## config.mk

```make
export PLATFORM = ihp-sg13g2
export DESIGN_NAME = gate_test_sequencer
export DESIGN_NICKNAME = d
export VERILOG_FILES = /design/src/rtl/gate_test_sequencer_pkg.sv /design/src/rtl/gate_test_sequencer_golden_model.sv /design/src/rtl/gate_test_sequencer.sv
export SDC_FILE = /design/constraint.sdc
export NUM_CORES = 1
export LEC_CHECK = 0
export BUFFER_PORTS_ARGS = -buffer_cell sg13g2_buf_2
export CORE_ASPECT_RATIO = 0.75
export CORE_UTILIZATION = 40
export CTS_CLUSTER_DIAMETER = 120
export DETAILED_ROUTE_END_ITERATION = 10
export GPL_ROUTABILITY_DRIVEN = 0
export GPL_TIMING_DRIVEN = 0
export HOLD_SLACK_MARGIN = 0.02
export PLACE_DENSITY = 0.63
export SLEW_MARGIN = 20
export SYNTH_ARGS = -nofsm -noshare
export SYNTH_HDL_FRONTEND = slang
export SYNTH_SLANG_ARGS = --single-unit
```

## constraint.sdc

```tcl
create_clock -name clk -period 1.5 [get_ports clk]
set_input_delay 0 -clock clk [delete_from_list [all_inputs] [get_ports clk]]
set_output_delay 0 -clock clk [all_outputs]
set_load 0.005 [all_outputs]
```

## src/rtl/gate_test_sequencer_pkg.sv

```systemverilog
// gate_seq_pkg: shared state encoding and sizes for the gate unit self-test sequencer
package gate_seq_pkg;
    typedef enum logic [1:0] {IDLE, RUN, DONE} state_t;
    localparam int NUM_VEC = 32;
    localparam int VEC_W   = 5;
    localparam int ERR_W   = 6;
endpackage

```

## src/rtl/gate_test_sequencer_golden_model.sv

```systemverilog
// gate_golden_model: reference response of the gate unit (c=a&b, f=d|e, h=~g)
//   vec      in  5  {g,e,d,b,a}
//   expected out 3  {h,f,c}
module gate_golden_model
    import gate_seq_pkg::*;
(
    input  logic [VEC_W-1:0] vec,
    output logic [2:0]       expected
);
    always_comb expected = {~vec[4], vec[2] | vec[3], vec[0] & vec[1]};
endmodule

```

## src/rtl/gate_test_sequencer.sv

```systemverilog
// gate_test_sequencer: steps the gate unit through all 32 vectors and scores its responses
//   clk, rst_n      clock, async active-low reset
//   start, pause    launch a run (IDLE/DONE), freeze counters (RUN)
//   gate_in         vector driven to the gate unit, {g,e,d,b,a}
//   gate_out        {h,f,c} returned by the gate unit
//   busy, done      run in progress, run finished
//   pass            no mismatches, valid with done
//   err_count       mismatching vectors, 0..32
//   first_fail      first mismatching vector, 0 if none
//   fail_seen       at least one mismatch this run
module gate_test_sequencer
    import gate_seq_pkg::*;
#(
    parameter int STEP_CYCLES = 4,
    parameter int TICK_W      = 27
) (
    input  logic             clk,
    input  logic             rst_n,
    input  logic             start,
    input  logic             pause,
    output logic [VEC_W-1:0] gate_in,
    input  logic [2:0]       gate_out,
    output logic             busy,
    output logic             done,
    output logic             pass,
    output logic [ERR_W-1:0] err_count,
    output logic [VEC_W-1:0] first_fail,
    output logic             fail_seen
);
    state_t            state;
    logic [TICK_W-1:0] tick;
    logic [VEC_W-1:0]  vec;
    logic [2:0]        expected;
    logic              mism;
    logic              last_tick;

    gate_golden_model u_gold (.vec(vec), .expected(expected));

    // gate_in has been stable on vec for at least STEP_CYCLES-1 cycles when last_tick is high
    always_comb begin
        mism      = expected != gate_out;
        last_tick = tick == TICK_W'(STEP_CYCLES - 1);
    end

    always_ff @(posedge clk or negedge rst_n) begin
        if (!rst_n) begin
            state      <= IDLE;
            vec        <= '0;
            tick       <= '0;
            gate_in    <= '0;
            busy       <= 1'b0;
            done       <= 1'b0;
            pass       <= 1'b0;
            err_count  <= '0;
            first_fail <= '0;
            fail_seen  <= 1'b0;
        end else begin
            gate_in <= vec;
            if (state != RUN) begin
                if (start) begin
                    state      <= RUN;
                    vec        <= '0;
                    tick       <= '0;
                    busy       <= 1'b1;
                    done       <= 1'b0;
                    pass       <= 1'b0;
                    err_count  <= '0;
                    first_fail <= '0;
                    fail_seen  <= 1'b0;
                end
            end else if (!pause) begin
                if (last_tick) begin
                    tick <= '0;
                    if (mism) begin
                        err_count <= (err_count == ERR_W'(NUM_VEC)) ? err_count : err_count + 1'b1;
                        if (!fail_seen) begin
                            first_fail <= vec;
                            fail_seen  <= 1'b1;
                        end
                    end
                    if (vec == VEC_W'(NUM_VEC - 1)) begin
                        state <= DONE;
                        busy  <= 1'b0;
                        done  <= 1'b1;
                        pass  <= (err_count == '0) && !mism;
                    end else begin
                        vec <= vec + 1'b1;
                    end
                end else begin
                    tick <= tick + 1'b1;
                end
            end
        end
    end
endmodule

```

==> results_dict.tcl, run 1 <==
set metrics [dict create \
    run_status "complete, no violations" \
    path_clk_slew_ns 0.05 \
    p_leak_uw 0.3917 \
    grt_use_total 0.05914 \
    peakVddDrop_mv 14.54 \
    setup_violations 0 \
    overflow 0 \
    p_total_uw 3515 \
    drv_fanout 0 \
    fp.coreArea_mm2 0.01150 \
    first_pass_iters 4 \
    grt_pass1_vias 2289 \
    critPathCaptureType "register" \
    hold_viol 0 \
    synth_top_cell_by_area "dfrbpq_1" \
    max_stage_delay_ns 0.35 \
    fin_crit_ns 1.389 \
    ys_top_cells_by_area "dfrbpq_1 52%, mux2_1 6.3%, o21ai_1 4.8%, nor2_1 4.5%, and2_1 3.7%" \
    drtIter0Drc 164 \
    synthFlopType "dfrbpq_1" \
    fin_skew_ns 0.006135 \
    final_util 0.4875 \
    drive_above_1_share 0.1910 \
    fp.dieArea_mm2 0.02119 \
    wirelength_um 8914 \
    cp_cell_sequence "nand2b_2 > buf_2 > buf_4 > nor4_1 > nand4_1 > xor2_1 > nor2_1" \
    port_buffers 26 \
    synth_top_area_share 0.5235 \
    ys_ff_latch 52 \
    dp_slack_ns -0.2918 \
    syn_inst 283 \
    arrival_ns 1.51 \
    path_class "register to register" \
    wl_per_cell_um 25.04 \
    grt_setup_unrepaired "no" \
    rows 24 \
    remaining_drc_errors 0 \
    cts_tree "built" \
    syn_area_mm2 0.004866 \
    final_critical_path_setup_slack_ns 0.1112 \
    synth_warnings 1 \
    clk_latency_ns 0.24 \
    slowest_stage "nor4_1" \
    fin_crit_sh 0.9258 \
    initial_utilization 0.4233 \
    vias_per_cell 6.315 \
    ant_nets 0 \
    num_vias 2248 \
    syn_area_per_cell_um2 17.20 \
    hp-class "input pin to register" \
    max_slew_margin 0.8426 \
    die_h_um 130.5 \
    crit_path_max_fanout 8 \
    yosysUniqueCellTypes 31 \
    metal2Wirelength_um 4500 \
    die_w_um 162.4 \
    seq_area_frac_synth 0.5235 \
    metal4_length_um 78 \
    maxSlewViolCount 0 \
    dp_hpwl_um 6686 \
    grt_pass1_wl_um 14430 \
    metal3WireLength_um 4334 \
    maxCapViolCount 0 \
    crit_required_ns 1.62 \
    htree_levels 3 \
    cts.sinks 52 \
    clockBufferDepth 2 \
    layout.nets 361 \
    grt_max_degree 9 \
    max_freq_ghz 0.7201 \
    worstMarginPinSlew_ns 0.3948 \
    insertedDiodeCount 0 \
    syn_to_final_growth_pct 15.18 \
    startpoint_type "register" \
    n_tap_cell 0 \
    synth_fp_nets 290 \
    fin_cells 356 \
    cts_buffers 9 \
    powerDensity_mw_per_mm2 627.2 \
    antenna_found_initial 0 \
    cts_root_buf "buf_4" \
    dp.cells 328 \
    hold_slack_ns 0.08759 \
    ios 27 \
]
==> cell usage after synthesis (3+ instances only) <==
cell type  count
dfrbpq_1      52
inv_1         14
mux2_1        17
nor2b_1        3
xnor2_1        3
nand2b_1       6
a21oi_1       12
nor4_1        11
nand3_1       18
o21ai_1       26
a221oi_1       4
or3_1          3
nand2_1       15
and2_1        20
xor2_1         8
nor2_1        30
nor3_1         4
nand4_1       11
a21o_1         4
buf_1          8
==> kinds of logic after synthesis <==
logic type,count (synthesis),synth area share
XOR/XNOR,11,0.03281
buffers and inverters,25,0.03729
AO/OA/AOI/OAI,47,0.09544
flip-flops,52,0.5235
AND/OR/NAND/NOR,131,0.2476
multiplexers,17,0.06339
==> stage by stage <==
| step | setup TNS, ns | instance area, um^2 |
|---|---|---|
| 2_1_floorplan | 0 | 4866 |
| 3_3_place_gp | -0.1437 | 5102 |
| 3_5_place_dp | -4.665 | 5240 |
| 4_1_cts | 0 | 5481 |
| 5_1_grt | 0 | 5605 |
| 6_report | 0 | 5605 |
==> what timing repair did <==
action | in CTS | in global routing
gates resized for setup | 11 | 19
hold endpoints to repair | 1 | 0
pin swaps | 4 | 6
hold buffers | 1 | 0
setup buffers | 7 | 8
endpoints found under the setup margin | 38 | 33
==> sequential cells by signal (all words and copies together) (netlist names) <==
name,count
done,1
err_count,6
fail_seen,1
first_fail,5
gate_in,5
pass,1
state,1
tick,27
vec,5
==> metal layers <==
layer / share of wire / track usage / vias to the layer above
Metal5: 0.00011 / 0 / -
Metal4: 0.0088 / 0 / 2
Metal3: 0.49 / 0.1029 / 29
Metal2: 0.50 / 0.1369 / 1032
Metal1: - / - / 1185
==> area by class of cell <==
type | count | area (um^2)
plain buffers | 10 | 103.4
clock buffers | 9 | 130.6
clock inverters | 4 | 21.77
fillers | 687 | 5891
inverters | 14 | 76.20
multi-input cells | 206 | 2154
flip-flops and latches | 52 | 2564
repair buffers | 61 | 555.2
==> worst max-delay path, delay by kind of cell, from the launching register on <==
kind	cells	cell delay, ns
AND/OR/NAND/NOR	4	0.73
buffers and inverters	2	0.21
flip-flops	1	0.20
XOR/XNOR	1	0.13
==> power by group <==
part | internal (uW) | switching (uW)
Combinational | 324 | 303
Sequential | 2200 | 135
Clock | 230 | 319
==> path summary, 6_finish.rpt <==
path / from / end / slack [ns] / depth (start not counted)
worst max-delay path: done / tick[8] / 0.11 / 7
max in group asynchronous: rst_n / fail_seen / 0.88 / 4
worst min-delay path: pause / tick[5] / 0.09 / 4
min in group asynchronous: rst_n / err_count[5] / 0.21 / 3
worst max register to register: done / tick[8] / 0.11 / 7
worst min register to register: vec[2] / gate_in[2] / 0.25 / 0
==> layout by cell type (no fill, tap or decap), types with 8 or more instances in the layout <==
| master | instances |
|---|---|
| nand3_1 | 18 |
| nand4_1 | 11 |
| a21oi_1 | 12 |
| and2_1 | 19 |
| xor2_1 | 8 |
| nand2_1 | 15 |
| inv_1 | 18 |
| dfrbpq_1 | 43 |
| buf_1 | 28 |
| o21ai_1 | 26 |
| mux2_1 | 17 |
| nor4_1 | 11 |
| buf_2 | 33 |
| buf_4 | 17 |
| nor2_1 | 28 |
| dfrbpq_2 | 9 |
(Power assumes the default switching activity.)
==> inputs of run 2 (changes only) <==
Settings changed: CORE_ASPECT_RATIO 0.75 to 0.9.
Clock period 1.5 ns to 1.6 ns, I/O delays scaled along.
==> run 2 against run 1 <==
Against the previous run: clock skew decreased by 0.00056 ns; sequential cell count is the same; largest cell class unchanged; register-to-register slack about the same; first-iteration DRC count is 21% lower; worst setup slack lost 0.014 ns; total power decreased by 7.6%; routed wire length increased by 0.52%; hold slack lost 0.034 ns; maximum frequency shrank 7.6%; combinational power is 10% lower; critical path type unchanged; non-clock buffer count shrank 12.
==> results_dict.tcl, run 2 (synthesis gave the netlist of run 1 again) <==
set metrics [dict create \
    run_status "complete, no violations" \
    rr_worst_depth 8 \
    initial_utilization 0.4122 \
    syn_to_final_growth_pct 12.34 \
    timing.rr.start "tick[5]" \
    cts_root_buf "buf_4" \
    num-fill-cells 719 \
    final_critical_path_setup_slack_ns 0.09747 \
    wl_per_cell_um 26.05 \
    fin_skew_ns 0.005571 \
    stdcell_area_mm2 0.005467 \
    clk_latency_ns 0.24 \
    fin_crit_ns 1.503 \
    final_common_cell "dfrbpq_1" \
    setup_violations 0 \
    fp.coreArea_mm2 0.01181 \
    cts_buffers 9 \
    cp_cell_sequence "nand4_1 > buf_2 > nor4_2 > buf_8 > buf_1 > nand3b_1 > a21o_1 > a21o_1" \
    remaining_drc_errors 0 \
    largest_reg_flops 27 \
    n_tap_cell 0 \
    dp_hpwl_um 6760 \
    grt_pass1_vias 2273 \
    layout.nets 349 \
    top_regs "tick x27, err_count x6" \
    port_buffers 26 \
    r2r_end "tick[19]" \
    crit_cells 8 \
    die_w_um 151.3 \
    hold_viol 0 \
    ant_nets 0 \
    final_cell_mix "52 x dfrbpq_1, 34 x buf_2, 29 x nor2_1, 26 x o21ai_1, 20 x buf_1" \
    drive_above_1_share 0.1541 \
    arrival_ns 1.63 \
    hp-class "input pin to register" \
    slowest_stage "dfrbpq_1" \
    startpoint_type "register" \
    placed_cell_area_mm2 0.005233 \
    clockBufferDepth 2 \
    peakVddDrop_mv 4.835 \
    cp_top_family "simple AND/OR/NAND/NOR gates" \
    path_class "register to register" \
    die_h_um 139.6 \
    p_leak_uw 0.4181 \
    critical_path.startpoint "tick[5]" \
    ios 27 \
    maxCapViolCount 0 \
    insertedDiodeCount 0 \
    maxSlewViolCount 0 \
    max_freq_ghz 0.6655 \
    max_stage_delay_ns 0.25 \
    drtIter0Drc 130 \
    path_clk_slew_ns 0.05 \
    vias_per_cell 6.503 \
    grt_use_total 0.06038 \
    htree_levels 3 \
    crit_end "tick[19]" \
    cp_common_cell "a21o_1" \
    regMostFlops "tick" \
    num_vias 2237 \
    rows 27 \
    critPathBufInv 3 \
    overflow 0 \
    r2r_setup_slack_ns 0.1 \
    fin_crit_sh 0.9391 \
    first_pass_iters 4 \
    crit_required_ns 1.72 \
    worstMarginPinSlew_ns 0.3448 \
    critPathCaptureType "register" \
    antenna_found_initial 0 \
    fp.dieArea_mm2 0.02112 \
    powerDensity_mw_per_mm2 594.3 \
    hold_slack_ns 0.05400 \
    max_slew_margin 0.8625 \
    dp_slack_ns -0.2048 \
    grt_max_degree 9 \
    crit_path_max_fanout 8 \
    wirelength_um 8960 \
    grt_pass1_wl_um 14580 \
    cts_tree "built" \
    drv_fanout 0 \
    cts.sinks 52 \
]
## run 2: cell type report
class	instances	area, um^2	share of cell area
Multi-Input combinational cell	206	2154	0.3940
Clock inverter	4	21.77	0.003983
Sequential cell	52	2547	0.4660
Inverter	14	76.20	0.01394
Clock buffer	9	130.6	0.02390
Timing Repair Buffer	49	435.5	0.07965
Buffer	10	101.6	0.01859
## run 2: routing by layer
metal,wire length (um),vias to the layer above,track usage
Metal5,0,-,0
Metal4,159,0,0
Metal3,4288,34,0.1017
Metal2,4513,1043,0.1454
Metal1,-,1160,-
## run 2: per-stage QoR
step,utilization,instances,TNS (ns),power (uW)
floorplan,-,283,0,2520
global placement,0.4322,309,0,2744
detailed placement,0.4432,327,-1.860,2773
CTS,0.4589,341,0,3272
global route,0.4630,344,-0.01318,3411
finish,0.4630,344,0,3249
## run 2: worst min-delay path by stage
stage / start / end / slack [ns] / cells after the start
2_1_floorplan: start / vec[0] / 0.08 / 1
3_3_place_gp: start / vec[0] / 0.18 / 2
3_5_place_dp: start / vec[0] / 0.18 / 2
4_1_cts: pause / tick[5] / 0.08 / 4
5_1_grt: pause / tick[5] / 0.06 / 4
6_report: pause / tick[5] / 0.05 / 4
## run 2: where the power goes
group          switching, uW  internal, uW  total (uW)
Clock                    280           215         496
Combinational            279           285         565
Sequential               130          2060        2190
## run 2: tightest hold or removal path, stage by stage
cell and delay, ns:
buf_2 0.08, nor4_2 0.07, xnor2_1 0.08, nor2_1 0.03
## run 2: what timing repair did
item / CTS / global route
endpoints found under the setup margin: 19 / 29
endpoints found under the hold margin: 1 / 0
setup buffers: 0 / 4
gates resized for setup: 6 / 6
hold buffers: 1 / 0
pin swaps: 0 / 3
==> inputs of run 3 (changes only) <==
Settings changed: ABC_AREA set to 1, SETUP_SLACK_MARGIN set to 0.05.
==> run 3 against run 2 <==
Against the previous run: the run now ends with setup timing unresolved; cell count increased by 15%; area after synthesis decreased by 6.3%; maximum frequency decreased by 10%; hold slack improved by 0.054 ns; total power increased by 11%; count of clock-buffer cells in the layout unchanged; sequential cell count unchanged; clock skew increased by 0.0028 ns; synthesized cell count increased by 4.6%; sequential power increased by 4%; combinational power increased by 52%; clock power about the same; critical path type unchanged; largest cell class unchanged.
==> results_dict.tcl, run 3 <==
set metrics [dict create \
    metal4_length_um 151 \
    p_leak_uw 0.3642 \
    hp-class "input pin to register" \
    routed.top_layer "Metal4" \
    die_w_um 147.6 \
    power.switching_uw 902.3 \
    seq_power_share 0.626 \
    syn_area_per_cell_um2 15.41 \
    synthFlopType "dfrbpq_1" \
    slowest_stage "dfrbpq_2" \
    arrival_ns 1.80 \
    ys_ff_latch 52 \
    metal3WireLength_um 3769 \
    max_freq_ghz 0.5967 \
    critPathCaptureType "register" \
    synth_warnings 1 \
    final_common_cell "inv_1" \
    port_buffers 26 \
    max_slew_margin 0.8996 \
    r2r_setup_slack_ns -0.08 \
    clockBufferDepth 2 \
    synth_top_area_share 0.5585 \
    grt_setup_unrepaired "yes" \
    maxCapViolCount 0 \
    yosysUniqueCellTypes 26 \
    violations "setup timing" \
    synth_common_cells "53 x inv_1, 52 x dfrbpq_1, 39 x nand2_1" \
    worstMarginPinSlew_ns 0.2517 \
    synth_top_cell_by_area "dfrbpq_1" \
    syn_area_mm2 0.004561 \
    synth.most_common_cell "inv_1" \
    clk_latency_ns 0.24 \
    crit_path_max_fanout 3 \
    htree_levels 3 \
    critPathBufInv 4 \
    run_status "finished, violations left" \
    dp_hpwl_um 5933 \
    num-fill-cells 643 \
    peakVddDrop_mv 6.525 \
    synth_fp_nets 303 \
    wirelength_um 8531 \
    cts_root_buf "buf_4" \
    ys_top_cells_by_area "dfrbpq_1 56%, inv_1 6.3%, nand2_1 6.2%, o21ai_1 5.2%, a21oi_1 4.4%" \
    maxSlewViolCount 0 \
    layout.nets 401 \
    fp.dieArea_mm2 0.02011 \
    setup_violations 6 \
    vias_per_cell 5.717 \
    cp_top_family "simple AND/OR/NAND/NOR gates" \
    grt_pass1_wl_um 14020 \
    stdcell_area_mm2 0.005565 \
    remaining_drc_errors 0 \
    seq_area_frac_synth 0.5585 \
    n_tap_cell 0 \
    first_pass_iters 4 \
    cp_cell_sequence "nand2_2 > nor2_2 > nand3_1 > nor3_2 > nand4_1 > nor3_2 > nand4_1 > buf_2 > buf_1 > buf_8 > inv_2 > nand2b_1 > o21ai_1 > and3_1" \
    dp_slack_ns -0.3601 \
    p_comb_frac 0.238 \
    cts_tree "built" \
    holdPathStages 5 \
    dp.cells 336 \
    num_vias 2264 \
    regMostFlops "tick" \
    largest_reg_flops 27 \
    syn_to_final_growth_pct 22.00 \
    ios 27 \
    die_h_um 136.3 \
    fin_cells 396 \
    rr_worst_depth 14 \
    initial_utilization 0.4150 \
    fin_crit_ns 1.676 \
    final_cell_mix "53 x inv_1, 48 x buf_1, 47 x dfrbpq_1, 38 x buf_2, 33 x nand2_1" \
    path_clk_slew_ns 0.05 \
    drv_fanout 0 \
    placed_cell_area_mm2 0.004912 \
    hold_viol 0 \
    overflow 0 \
    grt_use_total 0.06189 \
    pwr-share-clk 0.136 \
    swShare 0.2494 \
    rows 26 \
    grt_pass1_vias 2360 \
    crit_cells 14 \
    insertedDiodeCount 0 \
    cts.sinks 52 \
    top_regs "tick x27, err_count x6" \
    metal2Wirelength_um 4610 \
    path_class "register to register" \
    crit_required_ns 1.72 \
    fp.coreArea_mm2 0.01099 \
    syn_inst 296 \
    final_critical_path_setup_slack_ns -0.07586 \
    intPower_uw 2716 \
    powerDensity_mw_per_mm2 650.2 \
    ant_nets 0 \
    fin_crit_sh 1.047 \
    grt_max_degree 9 \
    max_stage_delay_ns 0.19 \
    cts_buffers 9 \
    wl_per_cell_um 21.54 \
    drtIter0Drc 151 \
    startpoint_type "register" \
    antenna_found_initial 0 \
    drive_above_1_share 0.2146 \
    fin_skew_ns 0.008362 \
]
==> run 3: cell types whose count changed in the layout (fill, tap and decap cells not counted), sizes merged, moves of 10 or more <==
cell	before	now
a21oi	12	22
inv	18	58
buf	67	99
nand2	15	41
mux2	17	1
nor3	5	15
and2	20	1
==> run 3: final timing paths <==
kind | end | startpoint
max in group asynchronous | vec[1] | rst_n
min | tick[22] | pause
min reg2reg | gate_in[3] | vec[3]
max reg2reg | tick[21] | tick[0]
max | tick[21] | tick[0]
min in group asynchronous | tick[19] | rst_n
==> run 3: area by class of cell <==
type | instances | area [um^2] | area share
Inverter | 54 | 306.6 | 0.05510
Timing Repair Buffer | 87 | 756.6 | 0.1360
Multi-Input combinational cell | 186 | 1764 | 0.3169
Sequential cell | 52 | 2556 | 0.4594
Clock buffer | 9 | 130.6 | 0.02348
Clock inverter | 4 | 21.77 | 0.003913
Buffer | 4 | 29.03 | 0.005217
==> run 3: timing repair <==
item	in CTS	in global routing
cloned	0	0
endpoints found under the hold margin	1	0
pin swaps	14	16
resized for setup	10	28
endpoints found under the setup margin	32	29
setup buffers	42	16
hold buffers	1	0
==> run 3: cell families (layout without fill, tap and decap cells) <==
kind of cell | Yosys count | in the layout | share of synthesized area
AND/OR/NAND/NOR | 128 | 128 | 0.2442
buffers and inverters | 58 | 158 | 0.07120
AO/OA/AOI/OAI | 54 | 54 | 0.1126
flip-flops | 52 | 52 | 0.5585
XOR/XNOR | 3 | 3 | 0.009547
multiplexers | 1 | 1 | 0.003978
==> run 3: power by group through the flow <==
stage	Clock, uW	Sequential [uW]	Combinational [uW]
floorplan	0	2270	449
global placement	0	2290	718
detailed placement	0	2290	752
CTS	511	2260	797
global route	568	2290	968
finish	493	2270	860
==> run 3: metal layers <==
metal | vias to the layer above | global-route usage
Metal1 | 1217 | -
Metal2 | 1019 | 0.1586
Metal3 | 28 | 0.09610
Metal4 | 0 | 0.001425
Metal5 | - | 0
==> run 3: worst reg2reg max path: stages, from the launching register on <==
cell	delay, ns
dfrbpq_2	0.19
nand2_2	0.06
nor2_2	0.07
nand3_1	0.13
nor3_2	0.11
nand4_1	0.15
nor3_2	0.11
nand4_1	0.11
buf_2	0.11
buf_1	0.08
buf_8	0.08
inv_2	0.03
nand2b_1	0.07
o21ai_1	0.12
and3_1	0.14
==> run 3: stage by stage <==
stage          setup TNS [ns]  hold slack [ns]  utilization  total power, uW
2_1_floorplan        -0.06046          0.08116            -             2719
3_3_place_gp           -3.843           0.1606       0.4376             3004
3_5_place_dp           -4.746           0.1595       0.4468             3044
4_1_cts               -0.7975           0.1112       0.4946             3570
5_1_grt                -1.749          0.09802       0.5063             3828
6_report              -0.1800           0.1084       0.5063             3618
